===== config.mk =====
export PLATFORM = asap7
export DESIGN_NAME = plot_port_arbiter
export DESIGN_NICKNAME = d
export VERILOG_FILES = /design/src/rtl/plot_pkg.sv /design/src/rtl/plot_port_arbiter_rr.sv /design/src/rtl/plot_port_arbiter.sv
export SDC_FILE = /design/constraint.sdc
export NUM_CORES = 1
export LEC_CHECK = 0
export BUFFER_PORTS_ARGS = -buffer_cell BUFx2_ASAP7_75t_R
export CORE_ASPECT_RATIO = 1.5
export CORE_MARGIN = 1.2
export CORE_UTILIZATION = 50
export CORNER = BC
export CTS_CLUSTER_SIZE = 28
export DETAILED_ROUTE_END_ITERATION = 8
export PLACE_DENSITY = 0.84
export REMOVE_ABC_BUFFERS = 1
export SYNTH_ARGS = -nofsm -noshare
export SYNTH_HDL_FRONTEND = slang
export SYNTH_SLANG_ARGS = --single-unit

===== constraint.sdc =====
# times in ps, capacitances in fF
create_clock -name clock -period 470 [get_ports clock]
set_input_delay 117.5 -clock clock [delete_from_list [all_inputs] [get_ports clock]]
set_output_delay 117.5 -clock clock [all_outputs]
set_load 2 [all_outputs]

===== src/rtl/plot_pkg.sv =====
// Shared definitions for the VGA plot-port arbiter: FSM state encoding, default
// display geometry and the column one-hot helper.
package plot_pkg;

    typedef enum logic [2:0] {
        ST_IDLE     = 3'd0,
        ST_ISSUE    = 3'd1,
        ST_WAIT_ACK = 3'd2,
        ST_RELEASE  = 3'd3,
        ST_FINISH   = 3'd4
    } plot_state_e;

    localparam int N_COL_DEF   = 32'd64;
    localparam int ROW_W_DEF   = 32'd10;
    localparam int COLOR_W_DEF = 32'd8;

    // Widest column bus the helper can build; callers cast down to their own N_COL.
    localparam int COL_MAX_W   = 32'd12;
    localparam int N_COL_MAX   = 32'd4096;

    function automatic logic [N_COL_MAX-1:0] col_onehot(input logic [COL_MAX_W-1:0] col);
        logic [N_COL_MAX-1:0] v;
        v      = '0;
        v[col] = 1'b1;
        return v;
    endfunction

endpackage


===== src/rtl/plot_port_arbiter_rr.sv =====
// Combinational round-robin pick: lowest eligible requester index at or after ptr,
// where eligible means requesting and not masked.
module rr_arbiter
    import plot_pkg::*;
#(
    parameter int N_REQ = 32'd2
) (
    input  logic [N_REQ-1:0]         req,
    input  logic [N_REQ-1:0]         mask,
    input  logic [$clog2(N_REQ)-1:0] ptr,
    output logic                     any,
    output logic [$clog2(N_REQ)-1:0] gnt_idx
);

    localparam int IDX_W = $clog2(N_REQ);

    logic [N_REQ-1:0] w_elig;
    logic             w_found;
    logic [IDX_W-1:0] w_pos;

    assign w_elig = req & ~mask;
    assign any    = |w_elig;

    // Cyclic scan starting at the pointer; the first eligible hit wins.
    always_comb begin
        w_found = 1'b0;
        w_pos   = '0;
        gnt_idx = '0;
        for (int k = 0; k < N_REQ; k++) begin
            w_pos = IDX_W'((32'(ptr) + 32'(k)) % 32'(N_REQ));
            if (!w_found && w_elig[w_pos]) begin
                gnt_idx = w_pos;
                w_found = 1'b1;
            end else begin
                w_found = w_found;
            end
        end
    end

endmodule


===== src/rtl/plot_port_arbiter.sv =====
// Serialises pixel writes from N_REQ plotters onto the one-hot VGA column port and
// runs the select / ack / release handshake, flagging columns that never answer.
module plot_port_arbiter
    import plot_pkg::*;
#(
    parameter int N_REQ   = 32'd2,
    parameter int N_COL   = N_COL_DEF,
    parameter int ROW_W   = ROW_W_DEF,
    parameter int COLOR_W = COLOR_W_DEF,
    parameter int TIMEOUT = 32'd1023
) (
    input  logic                           clock,
    input  logic                           reset,
    input  logic [N_REQ-1:0]               req,
    input  logic [N_REQ*$clog2(N_COL)-1:0] col_in,
    input  logic [N_REQ*ROW_W-1:0]         row_in,
    input  logic [N_REQ*COLOR_W-1:0]       color_in,
    output logic [N_REQ-1:0]               done,
    output logic [$clog2(N_REQ)-1:0]       grant_id,
    output logic                           busy,
    output logic                           timeout_err,
    output logic [N_COL-1:0]               col_select,
    output logic [ROW_W-1:0]               row_select,
    output logic [COLOR_W-1:0]             pixel_color,
    input  logic [N_COL-1:0]               return_sig
);

    localparam int COL_W = $clog2(N_COL);
    localparam int IDX_W = $clog2(N_REQ);
    localparam int CNT_W = (TIMEOUT > 32'sd0) ? $clog2(TIMEOUT + 32'sd1) : 32'd1;
    // The wait expires on the TIMEOUT-th cycle spent in WAIT_ACK or RELEASE.
    localparam logic [CNT_W-1:0] CNT_LAST = (TIMEOUT > 32'sd0) ? CNT_W'(TIMEOUT - 32'sd1) : '0;
    localparam logic [CNT_W-1:0] CNT_MAX  = '1;

    plot_state_e        r_state;
    logic [IDX_W-1:0]   r_ptr;
    logic [IDX_W-1:0]   r_grant;
    logic [COL_W-1:0]   r_col;
    logic [ROW_W-1:0]   r_row;
    logic [COLOR_W-1:0] r_color;
    logic [CNT_W-1:0]   r_cnt;
    logic [N_COL-1:0]   r_col_select;
    logic [ROW_W-1:0]   r_row_select;
    logic [COLOR_W-1:0] r_pixel_color;
    logic [N_REQ-1:0]   r_done;
    logic               r_busy;
    logic               r_timeout_err;

    logic               w_any;
    logic [IDX_W-1:0]   w_gnt_idx;
    logic               w_ack;
    logic               w_expired;
    logic [CNT_W-1:0]   w_cnt_inc;

    // A requester is masked during the one cycle its done is high, so it cannot be
    // re-granted on the strength of a req it has not yet had a chance to drop.
    rr_arbiter #(.N_REQ(N_REQ)) u_rr (
        .req     (req),
        .mask    (r_done),
        .ptr     (r_ptr),
        .any     (w_any),
        .gnt_idx (w_gnt_idx)
    );

    assign w_ack     = return_sig[r_col];
    assign w_expired = (TIMEOUT > 32'sd0) && (r_cnt == CNT_LAST);
    assign w_cnt_inc = (r_cnt == CNT_MAX) ? r_cnt : r_cnt + {{(CNT_W-1){1'b0}}, 1'b1};

    // Handshake FSM together with request latches, wait counter and output registers.
    always_ff @(posedge clock) begin
        if (reset) begin
            r_state       <= ST_IDLE;
            r_ptr         <= '0;
            r_grant       <= '0;
            r_col         <= '0;
            r_row         <= '0;
            r_color       <= '0;
            r_cnt         <= '0;
            r_col_select  <= '0;
            r_row_select  <= '0;
            r_pixel_color <= '0;
            r_done        <= '0;
            r_busy        <= 1'b0;
            r_timeout_err <= 1'b0;
        end else begin
            r_done <= '0;
            case (r_state)
                ST_IDLE: begin
                    if (w_any) begin
                        r_grant <= w_gnt_idx;
                        r_col   <= col_in[w_gnt_idx*COL_W +: COL_W];
                        r_row   <= row_in[w_gnt_idx*ROW_W +: ROW_W];
                        r_color <= color_in[w_gnt_idx*COLOR_W +: COLOR_W];
                        r_busy  <= 1'b1;
                        r_state <= ST_ISSUE;
                    end else begin
                        r_state <= ST_IDLE;
                    end
                end
                ST_ISSUE: begin
                    r_col_select  <= N_COL'(col_onehot(COL_MAX_W'(r_col)));
                    r_row_select  <= r_row;
                    r_pixel_color <= r_color;
                    r_cnt         <= '0;
                    r_state       <= ST_WAIT_ACK;
                end
                ST_WAIT_ACK: begin
                    if (w_ack) begin
                        r_col_select <= '0;
                        r_cnt        <= '0;
                        r_state      <= ST_RELEASE;
                    end else if (w_expired) begin
                        r_col_select  <= '0;
                        r_timeout_err <= 1'b1;
                        r_state       <= ST_FINISH;
                    end else begin
                        r_cnt <= w_cnt_inc;
                    end
                end
                ST_RELEASE: begin
                    // Hold off until the ack drops so a later write to this column
                    // cannot be fooled by the ack that belongs to this one.
                    if (!w_ack) begin
                        r_state <= ST_FINISH;
                    end else if (w_expired) begin
                        r_timeout_err <= 1'b1;
                        r_state       <= ST_FINISH;
                    end else begin
                        r_cnt <= w_cnt_inc;
                    end
                end
                ST_FINISH: begin
                    r_done  <= {{(N_REQ-1){1'b0}}, 1'b1} << r_grant;
                    r_ptr   <= (r_grant == IDX_W'(N_REQ - 1)) ? '0 : r_grant + {{(IDX_W-1){1'b0}}, 1'b1};
                    r_busy  <= 1'b0;
                    r_state <= ST_IDLE;
                end
                default: begin
                    r_col_select <= '0;
                    r_busy       <= 1'b0;
                    r_state      <= ST_IDLE;
                end
            endcase
        end
    end

    assign done        = r_done;
    assign grant_id    = r_grant;
    assign busy        = r_busy;
    assign timeout_err = r_timeout_err;
    assign col_select  = r_col_select;
    assign row_select  = r_row_select;
    assign pixel_color = r_pixel_color;

endmodule


===== asap7_excerpts/config.mk =====
# Excerpt of asap7/config.mk
# A value set with ?= is a default, which the design's own settings replace.
export DONT_USE_CELLS          = *x1p*_ASAP7* *xp*_ASAP7*
export DONT_USE_CELLS          += SDF* ICG*
export PLACE_DENSITY ?= 0.60
export MIN_ROUTING_LAYER       ?= M2
export MIN_CLK_ROUTING_LAYER   ?= M4
export MAX_ROUTING_LAYER       ?= M7

===== asap7_excerpts/tech.lef =====
# Excerpt of asap7/lef/asap7_tech_1x_201209.lef
LAYER M1
  TYPE ROUTING ;
  DIRECTION VERTICAL ;
  PITCH 0.036 ;
  WIDTH 0.018 ;
END M1
LAYER M2
  TYPE ROUTING ;
  DIRECTION HORIZONTAL ;
  WIDTH 0.018 ;
  PITCH 0.045 0.036 ;
END M2
LAYER M3
  TYPE ROUTING ;
  DIRECTION VERTICAL ;
  PITCH 0.036 ;
  WIDTH 0.018 ;
END M3
LAYER M4
  TYPE ROUTING ;
  DIRECTION HORIZONTAL ;
  PITCH 0.048 ;
  WIDTH 0.024 ;
END M4
LAYER M5
  TYPE ROUTING ;
  DIRECTION VERTICAL ;
  PITCH 0.048 ;
  WIDTH 0.024 ;
END M5
LAYER M6
  TYPE ROUTING ;
  DIRECTION HORIZONTAL ;
  PITCH 0.064 ;
  WIDTH 0.032 ;
END M6
LAYER M7
  TYPE ROUTING ;
  DIRECTION VERTICAL ;
  PITCH 0.064 ;
  WIDTH 0.032 ;
  TYPE ROUTING ;
  DIRECTION VERTICAL ;
END M7
# Excerpt of asap7/lef/asap7sc7p5t_28_R_1x_220121a.lef
SITE asap7sc7p5t
  CLASS CORE ;
  SIZE 0.054 BY 0.270 ;
END asap7sc7p5t

===== asap7_excerpts/setRC.tcl =====
# Excerpt of asap7/setRC.tcl
# Resistance in kohm and capacitance in fF, per um of wire. Final timing uses extracted values instead.
set_layer_rc -layer M2 -resistance 4.62311E-02 -capacitance 1.84542E-01
set_layer_rc -layer M3 -resistance 3.63251E-02 -capacitance 1.53955E-01
set_layer_rc -layer M4 -resistance 2.03083E-02 -capacitance 1.89434E-01
set_layer_rc -layer M5 -resistance 1.93005E-02 -capacitance 1.71593E-01
set_layer_rc -layer M6 -resistance 1.18619E-02 -capacitance 1.76146E-01
set_layer_rc -layer M7 -resistance 1.25311E-02 -capacitance 1.47030E-01
set_wire_rc -signal -resistance 3.23151E-02 -capacitance 1.73323E-01
set_wire_rc -clock -resistance 5.13971E-02 -capacitance 1.44549E-01

===== asap7_excerpts/cells.lib =====
/* An excerpt, not the whole library; the values are those that the flow read. Cells: for some kinds
   of gate, the type with the most total area after synthesis of run 1. Some cells of the worst
   setup path after synthesis of run 1 are included. Delay tables are given for some arcs of that
   path. Of an arc's conditions, only those that set its delay on the path are kept. The other
   tables are samples, cut to their first index points. All files have the units and conditions of
   the first. Other cells, attributes and tables are omitted. */
/* asap7/lib/NLDM/asap7sc7p5t_AO_RVT_FF_nldm_211120.lib.gz */
library (asap7sc7p5t_AO_RVT_FF_nldm_211120) {
  delay_model : table_lookup;
  capacitive_load_unit (1,ff);
  leakage_power_unit : "1pW";
  time_unit : "1ps";
  voltage_unit : "1V";
  nom_temperature : 0;
  nom_voltage : 0.77;
  operating_conditions (PVT_0P77V_0C) {
    process : 1;
    temperature : 0;
    voltage : 0.77;
  }
  lu_table_template (delay_template_7x7_x1) {
    variable_1 : input_net_transition;
    variable_2 : total_output_net_capacitance;
  }
  cell (AO21x1_ASAP7_75t_R) {
    area : 0.08748;
    pin (Y) {
      direction : output;
      function : "(A1 * A2) + (B)";
      timing () {
        related_pin : "B";
        timing_sense : positive_unate;
        timing_type : combinational;
        when : "(!A1 * A2)";
        cell_fall (delay_template_7x7_x1) {
          index_1 ("5, 10, 20, 40, 80, 160, 320");
          index_2 ("0.72, 1.44, 2.88, 5.76, 11.52, 23.04, 46.08");
          values ( \
            "14.9859, 17.1689, 20.9613, 27.8794, 41.2786, 67.9014, 121.083", \
            "16.1007, 18.2854, 22.0666, 28.9953, 42.4014, 69.0261, 122.209", \
            "18.1893, 20.3957, 24.1997, 31.1317, 44.5267, 71.1549, 124.335", \
            "21.4145, 23.7052, 27.5874, 34.5734, 48.0512, 74.688, 127.859", \
            "26.231, 28.6314, 32.6428, 39.769, 53.2913, 80.0352, 133.199", \
            "33.7709, 36.3984, 40.5847, 47.8101, 61.3779, 88.0961, 141.433", \
            "45.2899, 48.1824, 52.787, 60.49, 74.245, 101.124, 154.347" \
          );
        }
      }
    }
    pin (A1) {
      direction : input;
      capacitance : 0.620008;
    }
    pin (A2) {
      direction : input;
      capacitance : 0.634173;
    }
    pin (B) {
      direction : input;
      capacitance : 0.634463;
    }
  }
  cell (AO32x2_ASAP7_75t_R) {
    area : 0.13122;
    leakage_power () {
      value : 109.55;
    }
    pin (Y) {
      direction : output;
      function : "(A1 * A2 * A3) + (B1 * B2)";
    }
    pin (A1) {
      direction : input;
      capacitance : 0.561922;
    }
    pin (A2) {
      direction : input;
      capacitance : 0.469544;
    }
    pin (A3) {
      direction : input;
      capacitance : 0.517215;
    }
    pin (B1) {
      direction : input;
      capacitance : 0.487359;
    }
    pin (B2) {
      direction : input;
      capacitance : 0.443631;
    }
  }
}
/* asap7/lib/NLDM/asap7sc7p5t_OA_RVT_FF_nldm_211120.lib.gz */
library (asap7sc7p5t_OA_RVT_FF_nldm_211120) {
  lu_table_template (delay_template_7x7_x1) {
    variable_1 : input_net_transition;
    variable_2 : total_output_net_capacitance;
  }
  cell (OA211x2_ASAP7_75t_R) {
    area : 0.11664;
    leakage_power () {
      value : 109.87;
    }
    pin (Y) {
      direction : output;
      function : "(A1 * B * C) + (A2 * B * C)";
    }
    pin (A1) {
      direction : input;
      capacitance : 0.541166;
    }
    pin (A2) {
      direction : input;
      capacitance : 0.570419;
    }
    pin (B) {
      direction : input;
      capacitance : 0.437017;
    }
    pin (C) {
      direction : input;
      capacitance : 0.447261;
    }
  }
  cell (OA21x2_ASAP7_75t_R) {
    area : 0.10206;
    pin (Y) {
      direction : output;
      function : "(A1 * B) + (A2 * B)";
      timing () {
        related_pin : "A1";
        timing_sense : positive_unate;
        timing_type : combinational;
        cell_fall (delay_template_7x7_x1) {
          index_1 ("5, 10, 20, 40, 80, 160, 320");
          index_2 ("1.44, 2.88, 5.76, 11.52, 23.04, 46.08, 92.16");
          values ( \
            "16.9888, 19.4744, 23.5925, 30.8285, 44.4644, 71.2803, 124.764", \
            "18.0556, 20.5361, 24.6566, 31.9028, 45.534, 72.3642, 125.871", \
            "20.2547, 22.7275, 26.8179, 34.0033, 47.6281, 74.5127, 127.923", \
            "23.7309, 26.284, 30.5035, 37.8566, 51.5199, 78.3427, 131.831", \
            "29.0106, 31.7012, 36.047, 43.5237, 57.2979, 84.1206, 137.581", \
            "36.7434, 39.6477, 44.2654, 51.9074, 65.7758, 92.7177, 146.326", \
            "48.0763, 51.3305, 56.2412, 64.256, 78.4745, 105.434, 158.912" \
          );
        }
      }
    }
    pin (A1) {
      direction : input;
      capacitance : 0.618357;
    }
    pin (A2) {
      direction : input;
      capacitance : 0.64849;
    }
    pin (B) {
      direction : input;
      capacitance : 0.636321;
    }
  }
}
/* asap7/lib/NLDM/asap7sc7p5t_SIMPLE_RVT_FF_nldm_211120.lib.gz */
library (asap7sc7p5t_SIMPLE_RVT_FF_nldm_250407) {
  lu_table_template (delay_template_7x7) {
    variable_1 : input_net_transition;
    variable_2 : total_output_net_capacitance;
  }
  cell (AND2x2_ASAP7_75t_R) {
    area : 0.08748;
    cell_leakage_power : 91.3895;
    leakage_power () {
      value : 91.3895;
    }
    pin (Y) {
      direction : output;
      function : "(A * B)";
    }
    pin (A) {
      direction : input;
      capacitance : 0.565527;
    }
    pin (B) {
      direction : input;
      capacitance : 0.577011;
    }
  }
  cell (OR4x1_ASAP7_75t_R) {
    area : 0.10206;
    pin (Y) {
      direction : output;
      function : "(A) + (B) + (C) + (D)";
      timing () {
        related_pin : "B";
        timing_sense : positive_unate;
        timing_type : combinational;
        cell_fall (delay_template_7x7) {
          index_1 ("5, 10, 20, 40, 80, 160, 320");
          index_2 ("0.72, 1.44, 2.88, 5.76, 11.52, 23.04, 46.08");
          values ( \
            "23.7375, 26.6206, 31.3224, 39.2383, 53.3601, 80.29, 133.599", \
            "24.6858, 27.5613, 32.2623, 40.1823, 54.3012, 81.2437, 134.549", \
            "26.8262, 29.6945, 34.3977, 42.3257, 56.4516, 83.3903, 136.705", \
            "30.6761, 33.656, 38.4304, 46.4657, 60.6175, 87.5741, 140.866", \
            "36.7553, 39.7957, 44.6894, 52.8877, 67.3359, 94.4555, 147.783", \
            "47.0093, 50.2154, 55.2873, 63.6032, 78.1147, 105.36, 159.013", \
            "63.9752, 67.4709, 72.9623, 81.5975, 96.3486, 123.581, 177.147" \
          );
        }
      }
    }
    pin (A) {
      direction : input;
      capacitance : 0.65693;
    }
    pin (B) {
      direction : input;
      capacitance : 0.613645;
    }
    pin (C) {
      direction : input;
      capacitance : 0.612334;
    }
    pin (D) {
      direction : input;
      capacitance : 0.630443;
    }
  }
}
/* asap7/lib/NLDM/asap7sc7p5t_SEQ_RVT_FF_nldm_220123.lib */
library (asap7sc7p5t_SEQ_RVT_FF_nldm_220123) {
  power_lut_template (passive_power_template_7x1) {
    variable_1 : input_transition_time;
  }
  cell (DFFHQNx1_ASAP7_75t_R) {
    area : 0.2916;
    leakage_power () {
      value : 150.698;
    }
    pin (QN) {
      direction : output;
      function : "IQN";
    }
    pin (CLK) {
      direction : input;
      capacitance : 0.52201;
      internal_power () {
        when : "(!D * !QN)";
        fall_power (passive_power_template_7x1) {
          index_1 ("5, 10");
          values ( \
            "0.729938, 0.724046" \
          );
        }
      }
    }
    pin (D) {
      direction : input;
      capacitance : 0.62135;
    }
    ff (IQN,IQNN) {
      clocked_on : "CLK";
      next_state : "!D";
    }
  }
}

# Cells and area after synthesis of run 1, for the excerpt's cell types
[synth_cells_by_type]
columns = ["cell_type", "count", "total_area_um2"]
rows = [
  ["DFFHQNx1", 125, 36.450],
  ["AO32x2", 60, 7.873],
  ["AND2x2", 69, 6.036],
  ["OA211x2", 47, 5.482],
  ["AO21x1", 60, 5.249],
  ["OA21x2", 11, 1.123],
  ["OR4x1", 4, 0.408],
  ["types not in the excerpt (30)", 326, 25.909],
  ["total", 702, 88.530],
]

# Worst setup path after synthesis of run 1, arc by arc
# OpenSTA, ideal clock, no wires.
[synth_path_start]
kind = "input-to-reg"
input_arrival_ps = 117.5
[synth_path_arcs]
columns = ["cell_type", "pins", "edges", "in_slew_ps", "output_load_fF", "cell_delay_ps"]
rows = [
  ["OR2x2", "B->Y", "fall->fall", 0.0, 0.44, 13.0],
  ["OA211x2", "C->Y", "fall->fall", 5.6, 0.63, 25.7],
  ["AO21x1", "B->Y", "fall->fall", 9.2, 1.84, 19.2],
  ["OA21x2", "A1->Y", "fall->fall", 12.6, 0.61, 17.2],
  ["OR4x1", "B->Y", "fall->fall", 6.1, 1.24, 26.0],
  ["OR4x2", "C->Y", "fall->fall", 12.7, 4.89, 39.4],
  ["BUFx6f", "A->Y", "fall->fall", 21.1, 9.55, 20.1],
  ["NAND2x1", "A->Y", "fall->rise", 11.9, 1.01, 10.8],
  ["OA211x2", "B->Y", "rise->rise", 12.3, 0.62, 19.9],
]
[synth_capture]
t_arrival_ps = 308.8
required_ps = 454.8
path_slack_ps = 146.0

==> results of run 1 <==
cells by family (layout without fill, tap and decap cells):
kind of cell	Yosys count	in the layout	synth area share (%)
AO/OA/AOI/OAI	216	216	28.0
adder cells (fa/ha/maj)	1	1	0.148
buffers and inverters	161	351	10.6
flip-flops	125	125	41.2
AND/OR/NAND/NOR	199	199	20.0
stage by stage:
stage               setup slack (ps)  instances
floorplan                       79.0        653
global placement                 101        978
detailed placement               100        978
CTS                              139       1010
global route                     123       1010
finish                           131       1010
final timing paths:
kind | to | slack, ps | cells past startpoint
worst max-delay path | col_select[41]$_SDFFE_PP0P_ | 131 | 10
worst min-delay path | busy$_SDFFE_PP0P_ | 37 | 1
worst max register to register | col_select[41]$_SDFFE_PP0P_ | 131 | 10
worst min register to register | busy$_SDFFE_PP0P_ | 37 | 1
worst register-to-register path: stages (launching register included):
cell and delay (ps):
DFFHQNx1_ASAP7_75t_R 41, BUFx3_ASAP7_75t_R 33, OR2x2_ASAP7_75t_R 35, OA211x2_ASAP7_75t_R 26
AO21x1_ASAP7_75t_R 20, OAI21x1_ASAP7_75t_R 11, AND4x1_ASAP7_75t_R 27, AND3x2_ASAP7_75t_R 29
AO21x2_ASAP7_75t_R 17, BUFx3_ASAP7_75t_R 37, AO32x2_ASAP7_75t_R 53
cell usage after synthesis (3+ instances only):
cell	count	area [sq um]
DFFHQNx1_ASAP7_75t_R	125	36.5
OAI21x1_ASAP7_75t_R	3	0.350
NAND2x1_ASAP7_75t_R	60	5.25
INVx1_ASAP7_75t_R	111	4.86
AOI22x1_ASAP7_75t_R	5	0.729
BUFx6f_ASAP7_75t_R	10	1.46
BUFx2_ASAP7_75t_R	37	2.70
OR2x2_ASAP7_75t_R	4	0.350
OR4x1_ASAP7_75t_R	4	0.408
AO32x2_ASAP7_75t_R	60	7.87
AND3x1_ASAP7_75t_R	31	2.71
AO22x1_ASAP7_75t_R	7	0.919
OA21x2_ASAP7_75t_R	11	1.12
AND4x1_ASAP7_75t_R	4	0.408
AND2x2_ASAP7_75t_R	69	6.04
AO21x1_ASAP7_75t_R	60	5.25
OA211x2_ASAP7_75t_R	47	5.48
NOR2x1_ASAP7_75t_R	9	0.787
OR3x1_ASAP7_75t_R	12	1.05
AO32x1_ASAP7_75t_R	7	0.816
AOI21x1_ASAP7_75t_R	7	0.816
sequential cells by signal (all words and copies together), names as in the netlist:
name / count
grant_id: 1
done: 2
r_row: 10
r_state: 3
timeout_err: 1
col_select: 64
r_col: 6
r_ptr: 1
busy: 1
pixel_color: 8
r_cnt: 10
row_select: 10
r_color: 8
per-layer routing:
metal  track usage [%]  up-vias  wire length, um
M3                20.2      483             1000
M2                20.2     3638              709
M4                5.75       78              287
M7                   0        -                0
M1                   -     2807                -
M5                2.55        0               71
M6                   0        0                0
cell type report:
cell class              count  area share (%)
multi-input cells         416            38.6
flip-flops and latches    125            33.0
repair buffers            207            13.8
inverters                 112            4.46
clock buffers              20            4.23
well taps                 118            3.11
clock inverters            12            2.83
where the power goes:
part           switching [mW]  total, mW  internal, mW
clock                   0.214      0.526         0.312
sequential             0.0499      0.561         0.512
combinational           0.342      0.616         0.274
total                   0.606       1.70          1.10
==> results.rst, run 1 <==
.. list-table::
   :header-rows: 1

   * - Metric
     - Value
   * - Max VDD drop
     - 6.76 mV
   * - Post-Syn Instances
     - 702
   * - Detailed-route wire length
     - approximately 2100 um
   * - DP Area
     - 103 sq um
   * - Max stage delay cell, worst path
     - DFFHQNx1_ASAP7_75t_R
   * - Via count of the first global-routing pass
     - approximately 6.5k
   * - # Post-CTS Setup Buffers
     - 0
   * - Result of the run
     - finished clean
   * - Fraction of the yosys area taken by sequential cells
     - 41.2%
   * - Top cell by count, worst path
     - BUFx3_ASAP7_75t_R
   * - Buffer cell driving the clock tree root
     - BUFx4_ASAP7_75t_R
   * - Effective utilization at floorplan
     - between 50 and 60%
   * - Residual DRC count
     - 0
   * - Crit Path Category
     - flop to flop
   * - RSZ-0062 raised after global routing
     - false
   * - Worst slack on hold paths
     - 37.0 ps
   * - Worst clock skew on the final layout
     - 6.07 ps
   * - Crit path from
     - r_col[0]$_SDFFE_PP0P_
   * - Antenna fix cells
     - 0
   * - Yosys cell types
     - 37
   * - First-pass GRT wire length
     - 3230 um
   * - Highest clock rate
     - 2950 MHz
   * - Clk sinks
     - 125
   * - Share of final-layout standard cells stronger than drive strength 1
     - 49.4%
   * - IO Count
     - 203
   * - Final estimated routing congestion in global placement
     - about 0.59
   * - Maximum number of pins on one net before global-route repair
     - 65
   * - Cell Chain, Critical Path
     - BUFx3, OR2x2, OA211x2, AO21x1, OAI21x1, AND4x1, AND3x2, AO21x2, BUFx3, AO32x2
   * - Die outline height
     - 18.7 um
   * - Endpoint arrival time on the critical path
     - approximately 390 ps
   * - Horizontal die dimension
     - 13.3 um
   * - Syn avg cell area
     - 0.126 sq um
   * - Commonest cells after routing, fill and taps aside
     - 202 x BUFx2_ASAP7_75t_R, 125 x DFFHQNx1_ASAP7_75t_R, 110 x INVx1_ASAP7_75t_R
   * - Total number of nets in the final design
     - 995
   * - Critical path fanouts, max
     - 64
   * - Post-CTS Hold Fix Bufs
     - 0
   * - Actual slew at the worst max-slew pin
     - 133 ps
   * - Post-Syn Area
     - 88.5 sq um
   * - Beginning of the worst hold path
     - busy$_SDFFE_PP0P_
   * - Clock latency on the worst-skew pair
     - 63 ps
   * - Final max-slew violation count
     - 0
   * - Crit path capture type
     - flop
   * - Number of vias after detailed routing
     - 7006
   * - Drt via density
     - 6.94
   * - Remaining Overflow, GRT
     - 0
   * - Total die area
     - 248 sq um
   * - Number of maximum-capacitance violations
     - 0
   * - Routed len/inst
     - about 2 um
   * - Worst Path Buf+Inv
     - 2
   * - Footprint of the flip-flops and latches
     - about 36 sq um
   * - Total half-perimeter wirelength after legalization and detailed placement
     - 1560 um
   * - Reg2Reg Launch Point
     - r_col[0]$_SDFFE_PP0P_
   * - Most common cell after layout, fill and taps aside
     - BUFx2_ASAP7_75t_R
   * - Worst slew slack as a fraction of its limit
     - 58.3%
   * - Synth Register Bits
     - 125
   * - Delay of the slowest cell on the worst path
     - 41 ps
   * - Setup TNS
     - 0 ps
   * - Total of cells resized after clock tree synthesis
     - 0
   * - Clock Pin Slew Worst Setup and Hold Paths
     - roughly 14 ps
   * - Fin crit share
     - just over 70%
   * - Final core utilization
     - 64.3%
   * - Total clock buffers created by CTS
     - 17
   * - All-layer global routing usage
     - 9.96%
   * - Post-route cell area
     - 111 sq um
   * - Share of synthesized registers carrying an async set or reset
     - 0%
   * - Port Buf Inserts
     - 202
   * - Final hold violation count
     - 0
   * - Worst min-delay path class
     - flop to flop
   * - WP data required
     - 523 ps
   * - CTS tree
     - done
   * - Number of core rows
     - 59
   * - Area of the placeable core
     - 172 sq um
   * - Main flop type after synthesis
     - DFFHQNx1_ASAP7_75t_R
   * - Count of synthesis-stage warnings from yosys
     - 1
   * - Final setup violating endpoints
     - 0
   * - Multi-input combinational cell area
     - 42.7 sq um
   * - Maximum level of the CTS H-tree
     - 4
   * - Count of antenna-violating nets left after detailed routing
     - 0
   * - Overall power of the completed layout
     - 1.70 mW
   * - Largest delay share family, worst path
     - compound AO/OA/AOI/OAI gates
   * - Fillcell total
     - 878
   * - Detailed Routing Iterations Pass 1
     - 4
   * - Maximum buffer depth of the clock tree
     - 2
   * - Synth-to-Final Area Change
     - 24.9%
   * - CP Launch Type
     - flop
   * - Total power per unit cell area
     - 15400 nW/um^2
   * - Min cycle time layout
     - 339 ps
   * - Total leakage power
     - approximately 72 nW
   * - Initial drt markers
     - 171
No activity file was read; power rests on OpenSTA's default activity.
==> run 2, diff against run 1 <==
==> constraint.sdc (replaced) <==
# times in ps, capacitances in fF
create_clock -name clock -period 350 [get_ports clock]
set_input_delay 87.5 -clock clock [delete_from_list [all_inputs] [get_ports clock]]
set_output_delay 87.5 -clock clock [all_outputs]
set_load 2 [all_outputs]
==> run 2 against run 1 <==
Final cell count up 0.69%. Wire length increased by 2.9%. Via count rose by 1.5%. Clock skew down 1.9 ps. Count of clock-buffer cells in the layout is 1 lower. Register-to-register slack got worse by 89 ps. Maximum frequency increased by 10%. Total power increased by 35%. Clock power grew 28%. Sequential power grew 34%.
==> results.rst, run 2 (same netlist as run 1, synthesis figures left out) <==
.. list-table::
   :header-rows: 1

   * - Metric
     - Value
   * - Port Buf Inserts
     - 202 (unchanged)
   * - Number of maximum-capacitance violations
     - 0 (unchanged)
   * - Maximum number of pins on one net before global-route repair
     - 66 (+1.5%)
   * - Antenna fix cells
     - 0 (unchanged)
   * - Via count of the first global-routing pass
     - 6727 (+3.2%)
   * - Total half-perimeter wirelength after legalization and detailed placement
     - 1640 um (+4.7%)
   * - Fin crit share
     - 88.1% (+16 points)
   * - First-pass GRT wire length
     - 3360 um (+4.0%)
   * - Total clock buffers created by CTS
     - 17 (unchanged)
   * - Area of the placeable core
     - 172 sq um (unchanged)
   * - Worst slew slack as a fraction of its limit
     - 60.7% (+2.4 points)
   * - Total power per unit cell area
     - 20800 nW/um^2 (+35%)
   * - Fraction of power consumed by combinational cells
     - 37.8% (+1.7 points)
   * - Final hold violation count
     - 0 (unchanged)
   * - Horizontal die dimension
     - 13.3 um (unchanged)
   * - Total of cells resized after clock tree synthesis
     - 0 (unchanged)
   * - Maximum level of the CTS H-tree
     - 4 (unchanged)
   * - P_sw
     - 0.829 mW (+37%)
   * - Crit Path Category
     - flop to flop
   * - RSZ-0062 raised after global routing
     - false
   * - Drt via density
     - 6.99 (+0.83%)
   * - Total leakage power
     - 72.5 nW (+0.96%)
   * - CTS tree
     - done
   * - Post-CTS Hold Fix Bufs
     - 0 (unchanged)
   * - Routed len/inst
     - 2.10 um (+2.2%)
   * - Maximum buffer depth of the clock tree
     - 2 (unchanged)
   * - Final estimated routing congestion in global placement
     - 0.586 (-0.10%)
   * - Fillcell total
     - 862 (-1.8%)
   * - Clock share of power
     - 29.3% (-1.6 points)
   * - Detailed Routing Iterations Pass 1
     - 4 (unchanged)
   * - Commonest cells after routing, fill and taps aside
     - 202 x BUFx2_ASAP7_75t_R, 125 x DFFHQNx1_ASAP7_75t_R, 110 x INVx1_ASAP7_75t_R
   * - # Post-CTS Setup Buffers
     - 0 (unchanged)
   * - Pre-CTS WS
     - 24.7 ps (-75.6 ps)
   * - WP data required
     - 403 ps (-120 ps)
   * - Worst-case register-to-register setup slack
     - 42 ps (-89 ps)
   * - Endpoint arrival time on the critical path
     - 361 ps (-31 ps)
   * - Count of antenna-violating nets left after detailed routing
     - 0 (unchanged)
   * - Total die area
     - 248 sq um (unchanged)
   * - Most common cell after layout, fill and taps aside
     - BUFx2_ASAP7_75t_R
   * - Switching share of power
     - 36.1% (+0.54 points)
   * - Effective utilization at floorplan
     - 51.5% (unchanged)
   * - Internal portion of total power
     - 1.47 mW (+34%)
   * - Worst-case setup margin in the final layout
     - 41.8 ps (-88.9 ps)
   * - IO Count
     - 203 (unchanged)
   * - Number of core rows
     - 59 (unchanged)
   * - M4 routed wirelength
     - 292 um (+1.7%)
   * - Sequential share of power
     - 32.9% (about the same)
   * - Crit path capture type
     - flop
   * - Synth-to-Final Area Change
     - 24.6%
   * - Final core utilization
     - 64.1% (-0.17 points)
   * - Initial drt markers
     - 209 (+22%)
   * - Die outline height
     - 18.7 um (unchanged)
   * - DP Area
     - 104 sq um (+0.88%)
   * - Min cycle time layout
     - 308 ps (-31.1 ps)
   * - Actual slew at the worst max-slew pin
     - 126 ps (-7.70 ps)
   * - Critical path fanouts, max
     - 37 (-42%)
   * - Worst min-delay path class
     - flop to flop
   * - Clock Pin Slew Worst Setup and Hold Paths
     - 13 ps (about the same)
   * - Overall power of the completed layout
     - 2.30 mW (+35%)
   * - Wire length on M3
     - 1040 um (+3.1%)
   * - Buffer cell driving the clock tree root
     - BUFx4_ASAP7_75t_R
   * - Total number of nets in the final design
     - 1002 (+0.70%)
   * - M2 Wirelength
     - 726 um (+2.4%)
   * - Result of the run
     - finished clean
   * - Worst clock skew on the final layout
     - 4.15 ps (-1.92 ps)
   * - Worst slack on hold paths
     - 36.1 ps (-0.891 ps)
   * - Clk sinks
     - 125 (unchanged)
   * - Detailed-route wire length
     - 2130 um (+2.9%)
   * - Highest clock rate
     - 3240 MHz (+10%)
   * - All-layer global routing usage
     - 10.3% (+0.38 points)
   * - Max VDD drop
     - 8.15 mV (+21%)
   * - Residual DRC count
     - 0 (unchanged)
   * - Flip-flop count of the largest register after layout
     - 64 (unchanged)
   * - Number of vias after detailed routing
     - 7113 (+1.5%)
   * - Post-route cell area
     - 110 sq um (-0.26%)
   * - Share of final-layout standard cells stronger than drive strength 1
     - 49.8% (+0.39 points)
   * - Final setup violating endpoints
     - 0 (unchanged)
   * - Final max-slew violation count
     - 0 (unchanged)
   * - Remaining Overflow, GRT
     - 0 (unchanged)
   * - Clock latency on the worst-skew pair
     - 63 ps (about the same)
   * - CP Launch Type
     - flop
run 2: changes by cell type in the layout (fill, tap and decap cells not counted):
cell                      delta
CKINVDCx8_ASAP7_75t_R        -1
BUFx3_ASAP7_75t_R            +2
BUFx24_ASAP7_75t_R           -1
CKINVDCx5p33_ASAP7_75t_R     +2
BUFx6f_ASAP7_75t_R           +5
INVx6_ASAP7_75t_R            -1
CKINVDCx6p67_ASAP7_75t_R     -5
INVx8_ASAP7_75t_R            +4
INVx5_ASAP7_75t_R            +2
run 2: metal layers:
layer | vias to the layer above | track usage [%] | part of all wire, %
M4 | 89 | 5.62 | 14
M1 | 2821 | - | -
M7 | - | 0 | 0
M2 | 3726 | 20.9 | 34
M5 | 2 | 2.99 | 3.7
M3 | 475 | 21.1 | 49
M6 | 0 | 0 | 0
run 2: final timing paths:
check | cells after the start | end | start
max reg2reg | 10 | col_select[50]$_SDFFE_PP0P_ | r_col[0]$_SDFFE_PP0P_
min | 1 | busy$_SDFFE_PP0P_ | busy$_SDFFE_PP0P_
min reg2reg | 1 | busy$_SDFFE_PP0P_ | busy$_SDFFE_PP0P_
max | 10 | col_select[50]$_SDFFE_PP0P_ | r_col[0]$_SDFFE_PP0P_
run 2: per-stage QoR:
stage / setup TNS [ps] / instances
2_1_floorplan: -2794 / 653
3_3_place_gp: 0 / 985
3_5_place_dp: 0 / 985
4_1_cts: 0 / 1017
5_1_grt: 0 / 1017
6_report: 0 / 1017
run 2: power groups by stage:
stage | clock, mW | sequential, mW | combinational, mW
2_1_floorplan | 0 | 0.778 | 0.675
3_3_place_gp | 0 | 0.772 | 0.859
3_5_place_dp | 0 | 0.773 | 0.863
4_1_cts | 0.673 | 0.755 | 0.867
5_1_grt | 0.692 | 0.759 | 0.909
6_report | 0.672 | 0.754 | 0.869
run 2: area by class of cell:
type / count / area (sq um) / area share [%]
repair buffers: 214 / 16.2 / 14.7
flip-flops and latches: 125 / 36.5 / 33.1
clock buffers: 19 / 4.24 / 3.85
inverters: 112 / 4.93 / 4.47
well taps: 118 / 3.44 / 3.12
clock inverters: 13 / 2.38 / 2.15
multi-input cells: 416 / 42.7 / 38.7
run 2: critical path, cell delays in order (launching register included):
cell                  delay [ps]
DFFHQNx1_ASAP7_75t_R          43
BUFx6f_ASAP7_75t_R            23
OR2x2_ASAP7_75t_R             22
OA211x2_ASAP7_75t_R           26
AO21x1_ASAP7_75t_R            20
OAI21x1_ASAP7_75t_R           10
AND4x1_ASAP7_75t_R            27
AND3x2_ASAP7_75t_R            29
AO21x2_ASAP7_75t_R            33
BUFx3_ASAP7_75t_R             26
AO32x2_ASAP7_75t_R            22
==> run 3, diff against run 2 <==
--- a/config.mk
+++ b/config.mk
@@ -8,11 +8,11 @@
 export BUFFER_PORTS_ARGS = -buffer_cell BUFx2_ASAP7_75t_R
 export CORE_ASPECT_RATIO = 1.5
 export CORE_MARGIN = 1.2
-export CORE_UTILIZATION = 50
+export CORE_UTILIZATION = 53
 export CORNER = BC
 export CTS_CLUSTER_SIZE = 28
 export DETAILED_ROUTE_END_ITERATION = 8
-export PLACE_DENSITY = 0.84
+export PLACE_DENSITY = 0.88
 export REMOVE_ABC_BUFFERS = 1
 export SYNTH_ARGS = -nofsm -noshare
 export SYNTH_HDL_FRONTEND = slang
==> run 3 against run 2 <==
Critical path type unchanged. Sequential cell count is the same. Non-clock buffer count shrank 1. Count of clock-buffer cells in the layout grew 1. Critical endpoint is now col_select[30]$_SDFFE_PP0P_. Core utilization grew 3.3 points. Via count shrank 0.25%. Clock skew shrank 0.13 ps. Combinational power shrank 2%. Die area shrank 4.8%. Setup slack lost 4.4 ps. Sequential power is essentially flat. Total power grew 0.67%. Maximum frequency shrank 1.4%.
==> results.rst, run 3 (same netlist as run 1, synthesis figures left out) <==
.. list-table::
   :header-rows: 1

   * - Metric
     - Value
   * - P_sw
     - 0.822 mW (-0.87%)
   * - Setup TNS
     - 0 ps (unchanged)
   * - Worst Hold Path Cells
     - 1 (unchanged)
   * - Pre-CTS WS
     - 24.1 ps (-0.599 ps)
   * - Horizontal die dimension
     - 13.0 um (-2.4%)
   * - All-layer global routing usage
     - 10.5% (+0.14 points)
   * - Highest clock rate
     - 3200 MHz (-1.4%)
   * - Switching share of power
     - 35.6% (-0.55 points)
   * - Flip-flop count of the largest register after layout
     - 64 (unchanged)
   * - Drt via density
     - 7.00 (about the same)
   * - Number of vias after detailed routing
     - 7095 (-0.25%)
   * - Final estimated routing congestion in global placement
     - 0.584 (-0.39%)
   * - Actual slew at the worst max-slew pin
     - 134 ps (+7.74 ps)
   * - Buffer cell driving the clock tree root
     - BUFx4_ASAP7_75t_R
   * - End of the worst register-to-register path
     - col_select[30]$_SDFFE_PP0P_
   * - Clock Pin Slew Worst Setup and Hold Paths
     - 13 ps (about the same)
   * - Total of cells resized after clock tree synthesis
     - 0 (unchanged)
   * - Clk sinks
     - 125 (unchanged)
   * - Clock share of power
     - 30.4% (+1.1 points)
   * - Residual DRC count
     - 0 (unchanged)
   * - Crit Path Category
     - flop to flop
   * - Fillcell total
     - 825 (-4.3%)
   * - Reg2Reg Launch Point
     - r_col[0]$_SDFFE_PP0P_
   * - Largest delay share family, worst path
     - compound AO/OA/AOI/OAI gates
   * - Maximum buffer depth of the clock tree
     - 2 (unchanged)
   * - Worst slack on hold paths
     - 37.7 ps (+1.62 ps)
   * - CP Launch Type
     - flop
   * - Effective utilization at floorplan
     - 54.0% (+2.5 points)
   * - Critical path fanouts, max
     - 36 (-2.7%)
   * - Detailed Routing Iterations Pass 1
     - 4 (unchanged)
   * - Remaining Overflow, GRT
     - 0 (unchanged)
   * - Result of the run
     - finished clean
   * - Antenna fix cells
     - 0 (unchanged)
   * - Fin crit share
     - 89.3% (+1.2 points)
   * - Min cycle time layout
     - 313 ps (+4.35 ps)
   * - Total leakage power
     - 72.5 nW (about the same)
   * - Fraction of power consumed by combinational cells
     - 36.9% (-0.9 points)
   * - Die outline height
     - 18.2 um (-2.5%)
   * - Endpoint of the most critical setup path
     - col_select[30]$_SDFFE_PP0P_
   * - Worst-case setup margin in the final layout
     - 37.4 ps (-4.35 ps)
   * - Share of final-layout standard cells stronger than drive strength 1
     - 49.8% (-0.056 points)
   * - Crit path from
     - r_col[0]$_SDFFE_PP0P_
   * - Worst slew slack as a fraction of its limit
     - 58.3% (-2.4 points)
   * - Port Buf Inserts
     - 202 (unchanged)
   * - Stages on worst setup path
     - 9 (-1)
   * - Maximum level of the CTS H-tree
     - 4 (unchanged)
   * - Detailed-route wire length
     - 2060 um (-3.5%)
   * - Endpoint arrival time on the critical path
     - 365 ps (+4 ps)
   * - Clock latency on the worst-skew pair
     - 63 ps (about the same)
   * - Count of antenna-violating nets left after detailed routing
     - 0 (unchanged)
   * - M2 Wirelength
     - 689 um (-5.1%)
   * - First-pass GRT wire length
     - 3220 um (-4.2%)
   * - Internal portion of total power
     - 1.49 mW (+1.5%)
   * - Crit path capture type
     - flop
   * - Number of maximum-capacitance violations
     - 0 (unchanged)
   * - Routed len/inst
     - 2.03 um (-3.2%)
   * - Synth-to-Final Area Change
     - 24.8%
   * - Maximum number of pins on one net before global-route repair
     - 42 (-36%)
   * - Number of core rows
     - 58 (-1.7%)
   * - Footprint of the flip-flops and latches
     - 36.5 sq um (unchanged)
   * - WP data required
     - 402 ps (about the same)
   * - Final setup violating endpoints
     - 0 (unchanged)
   * - Max VDD drop
     - 8.32 mV (+2.0%)
   * - # Post-CTS Setup Buffers
     - 0 (unchanged)
   * - DP Area
     - 103 sq um (-0.37%)
   * - Total number of nets in the final design
     - 1001 (-0.10%)
   * - Wire length on M3
     - 993 um (-4.1%)
   * - Post-CTS Hold Fix Bufs
     - 0 (unchanged)
   * - Total half-perimeter wirelength after legalization and detailed placement
     - 1580 um (-3.7%)
   * - Worst-case register-to-register setup slack
     - 37 ps (-4 ps)
   * - Worst Path Buf+Inv
     - 2 (unchanged)
   * - Worst clock skew on the final layout
     - 4.02 ps (-0.129 ps)
   * - Cell Chain, Critical Path
     - INVx2, AO21x1, AO22x1, AO221x1, AOI22x1, AND3x2, AO21x2, BUFx3, AO32x2
   * - Worst min-delay path class
     - flop to flop
   * - Area of the placeable core
     - 164 sq um (-4.6%)
   * - Total power per unit cell area
     - 20900 nW/um^2 (+0.47%)
   * - RSZ-0062 raised after global routing
     - false
   * - Total die area
     - 236 sq um (-4.8%)
   * - Max stage delay cell, worst path
     - DFFHQNx1_ASAP7_75t_R
   * - Post-route cell area
     - 111 sq um (+0.20%)
   * - Delay of the slowest cell on the worst path
     - 46 ps (+3 ps)
   * - Depth of the most critical reg-to-reg path
     - 9 (-1)
   * - Total clock buffers created by CTS
     - 17 (unchanged)
   * - Via count of the first global-routing pass
     - 6666 (-0.91%)
   * - Commonest cells after routing, fill and taps aside
     - 202 x BUFx2_ASAP7_75t_R, 125 x DFFHQNx1_ASAP7_75t_R, 110 x INVx1_ASAP7_75t_R
   * - Sequential share of power
     - 32.7% (-0.2 points)
   * - M4 routed wirelength
     - 289 um (-1.0%)
   * - Multi-input combinational cell area
     - 42.7 sq um (unchanged)
   * - Final max-slew violation count
     - 0 (unchanged)
   * - Initial drt markers
     - 193 (-7.7%)
   * - Final hold violation count
     - 0 (unchanged)
   * - IO Count
     - 203 (unchanged)
   * - Most common cell after layout, fill and taps aside
     - BUFx2_ASAP7_75t_R
   * - CTS tree
     - done
==> run 3: cell types whose count changed in the layout (fill, tap and decap cells not counted), sizes merged <==
cell,change
CKINVDC,+1
INV,-2
==> run 3: worst min-delay path by stage <==
| stage | start | endpoint | slack [ps] |
|---|---|---|---|
| 2_1_floorplan | busy$_SDFFE_PP0P_ | busy$_SDFFE_PP0P_ | 34 |
| 3_3_place_gp | busy$_SDFFE_PP0P_ | busy$_SDFFE_PP0P_ | 38 |
| 3_5_place_dp | busy$_SDFFE_PP0P_ | busy$_SDFFE_PP0P_ | 38 |
| 4_1_cts | reset | busy$_SDFFE_PP0P_ | 37 |
| 5_1_grt | reset | busy$_SDFFE_PP0P_ | 38 |
| 6_report | busy$_SDFFE_PP0P_ | busy$_SDFFE_PP0P_ | 38 |
==> run 3: per-stage QoR <==
step	instances	power [mW]	util, %
2_1_floorplan	653	1.45	-
3_3_place_gp	982	1.61	63.0
4_1_cts	1014	2.31	67.4
6_report	1014	2.31	67.4
5_1_grt	1014	2.37	67.4
3_5_place_dp	982	1.62	63.0
==> run 3: layer usage <==
layer,GRT usage (%),vias up
M7,0,-
M6,0,0
M5,2.82,2
M4,5.89,93
M3,21.3,540
M2,21.3,3641
M1,-,2819
==> run 3: cell type report <==
cell class | instances | area share, %
clock inverters | 12 | 2.30
multi-input cells | 416 | 38.6
well taps | 116 | 3.06
repair buffers | 213 | 14.4
clock buffers | 20 | 4.24
flip-flops and latches | 125 | 33.0
inverters | 112 | 4.46
==> run 3: power groups by stage <==
stage	logic, mW	registers, mW	clock network (mW)
final	0.853	0.755	0.703
after global routing	0.889	0.760	0.726
after CTS	0.849	0.756	0.706
after detailed placement	0.846	0.773	0
after global placement	0.841	0.772	0
after floorplan	0.675	0.778	0
==> run 3: worst reg2reg max path, stage delays in order, from the launching register on <==
cell                  delay [ps]
DFFHQNx1_ASAP7_75t_R          46
INVx2_ASAP7_75t_R             43
AO21x1_ASAP7_75t_R            33
AO22x1_ASAP7_75t_R            19
AO221x1_ASAP7_75t_R           28
AOI22x1_ASAP7_75t_R           17
AND3x2_ASAP7_75t_R            31
AO21x2_ASAP7_75t_R            33
BUFx3_ASAP7_75t_R             31
AO32x2_ASAP7_75t_R            23
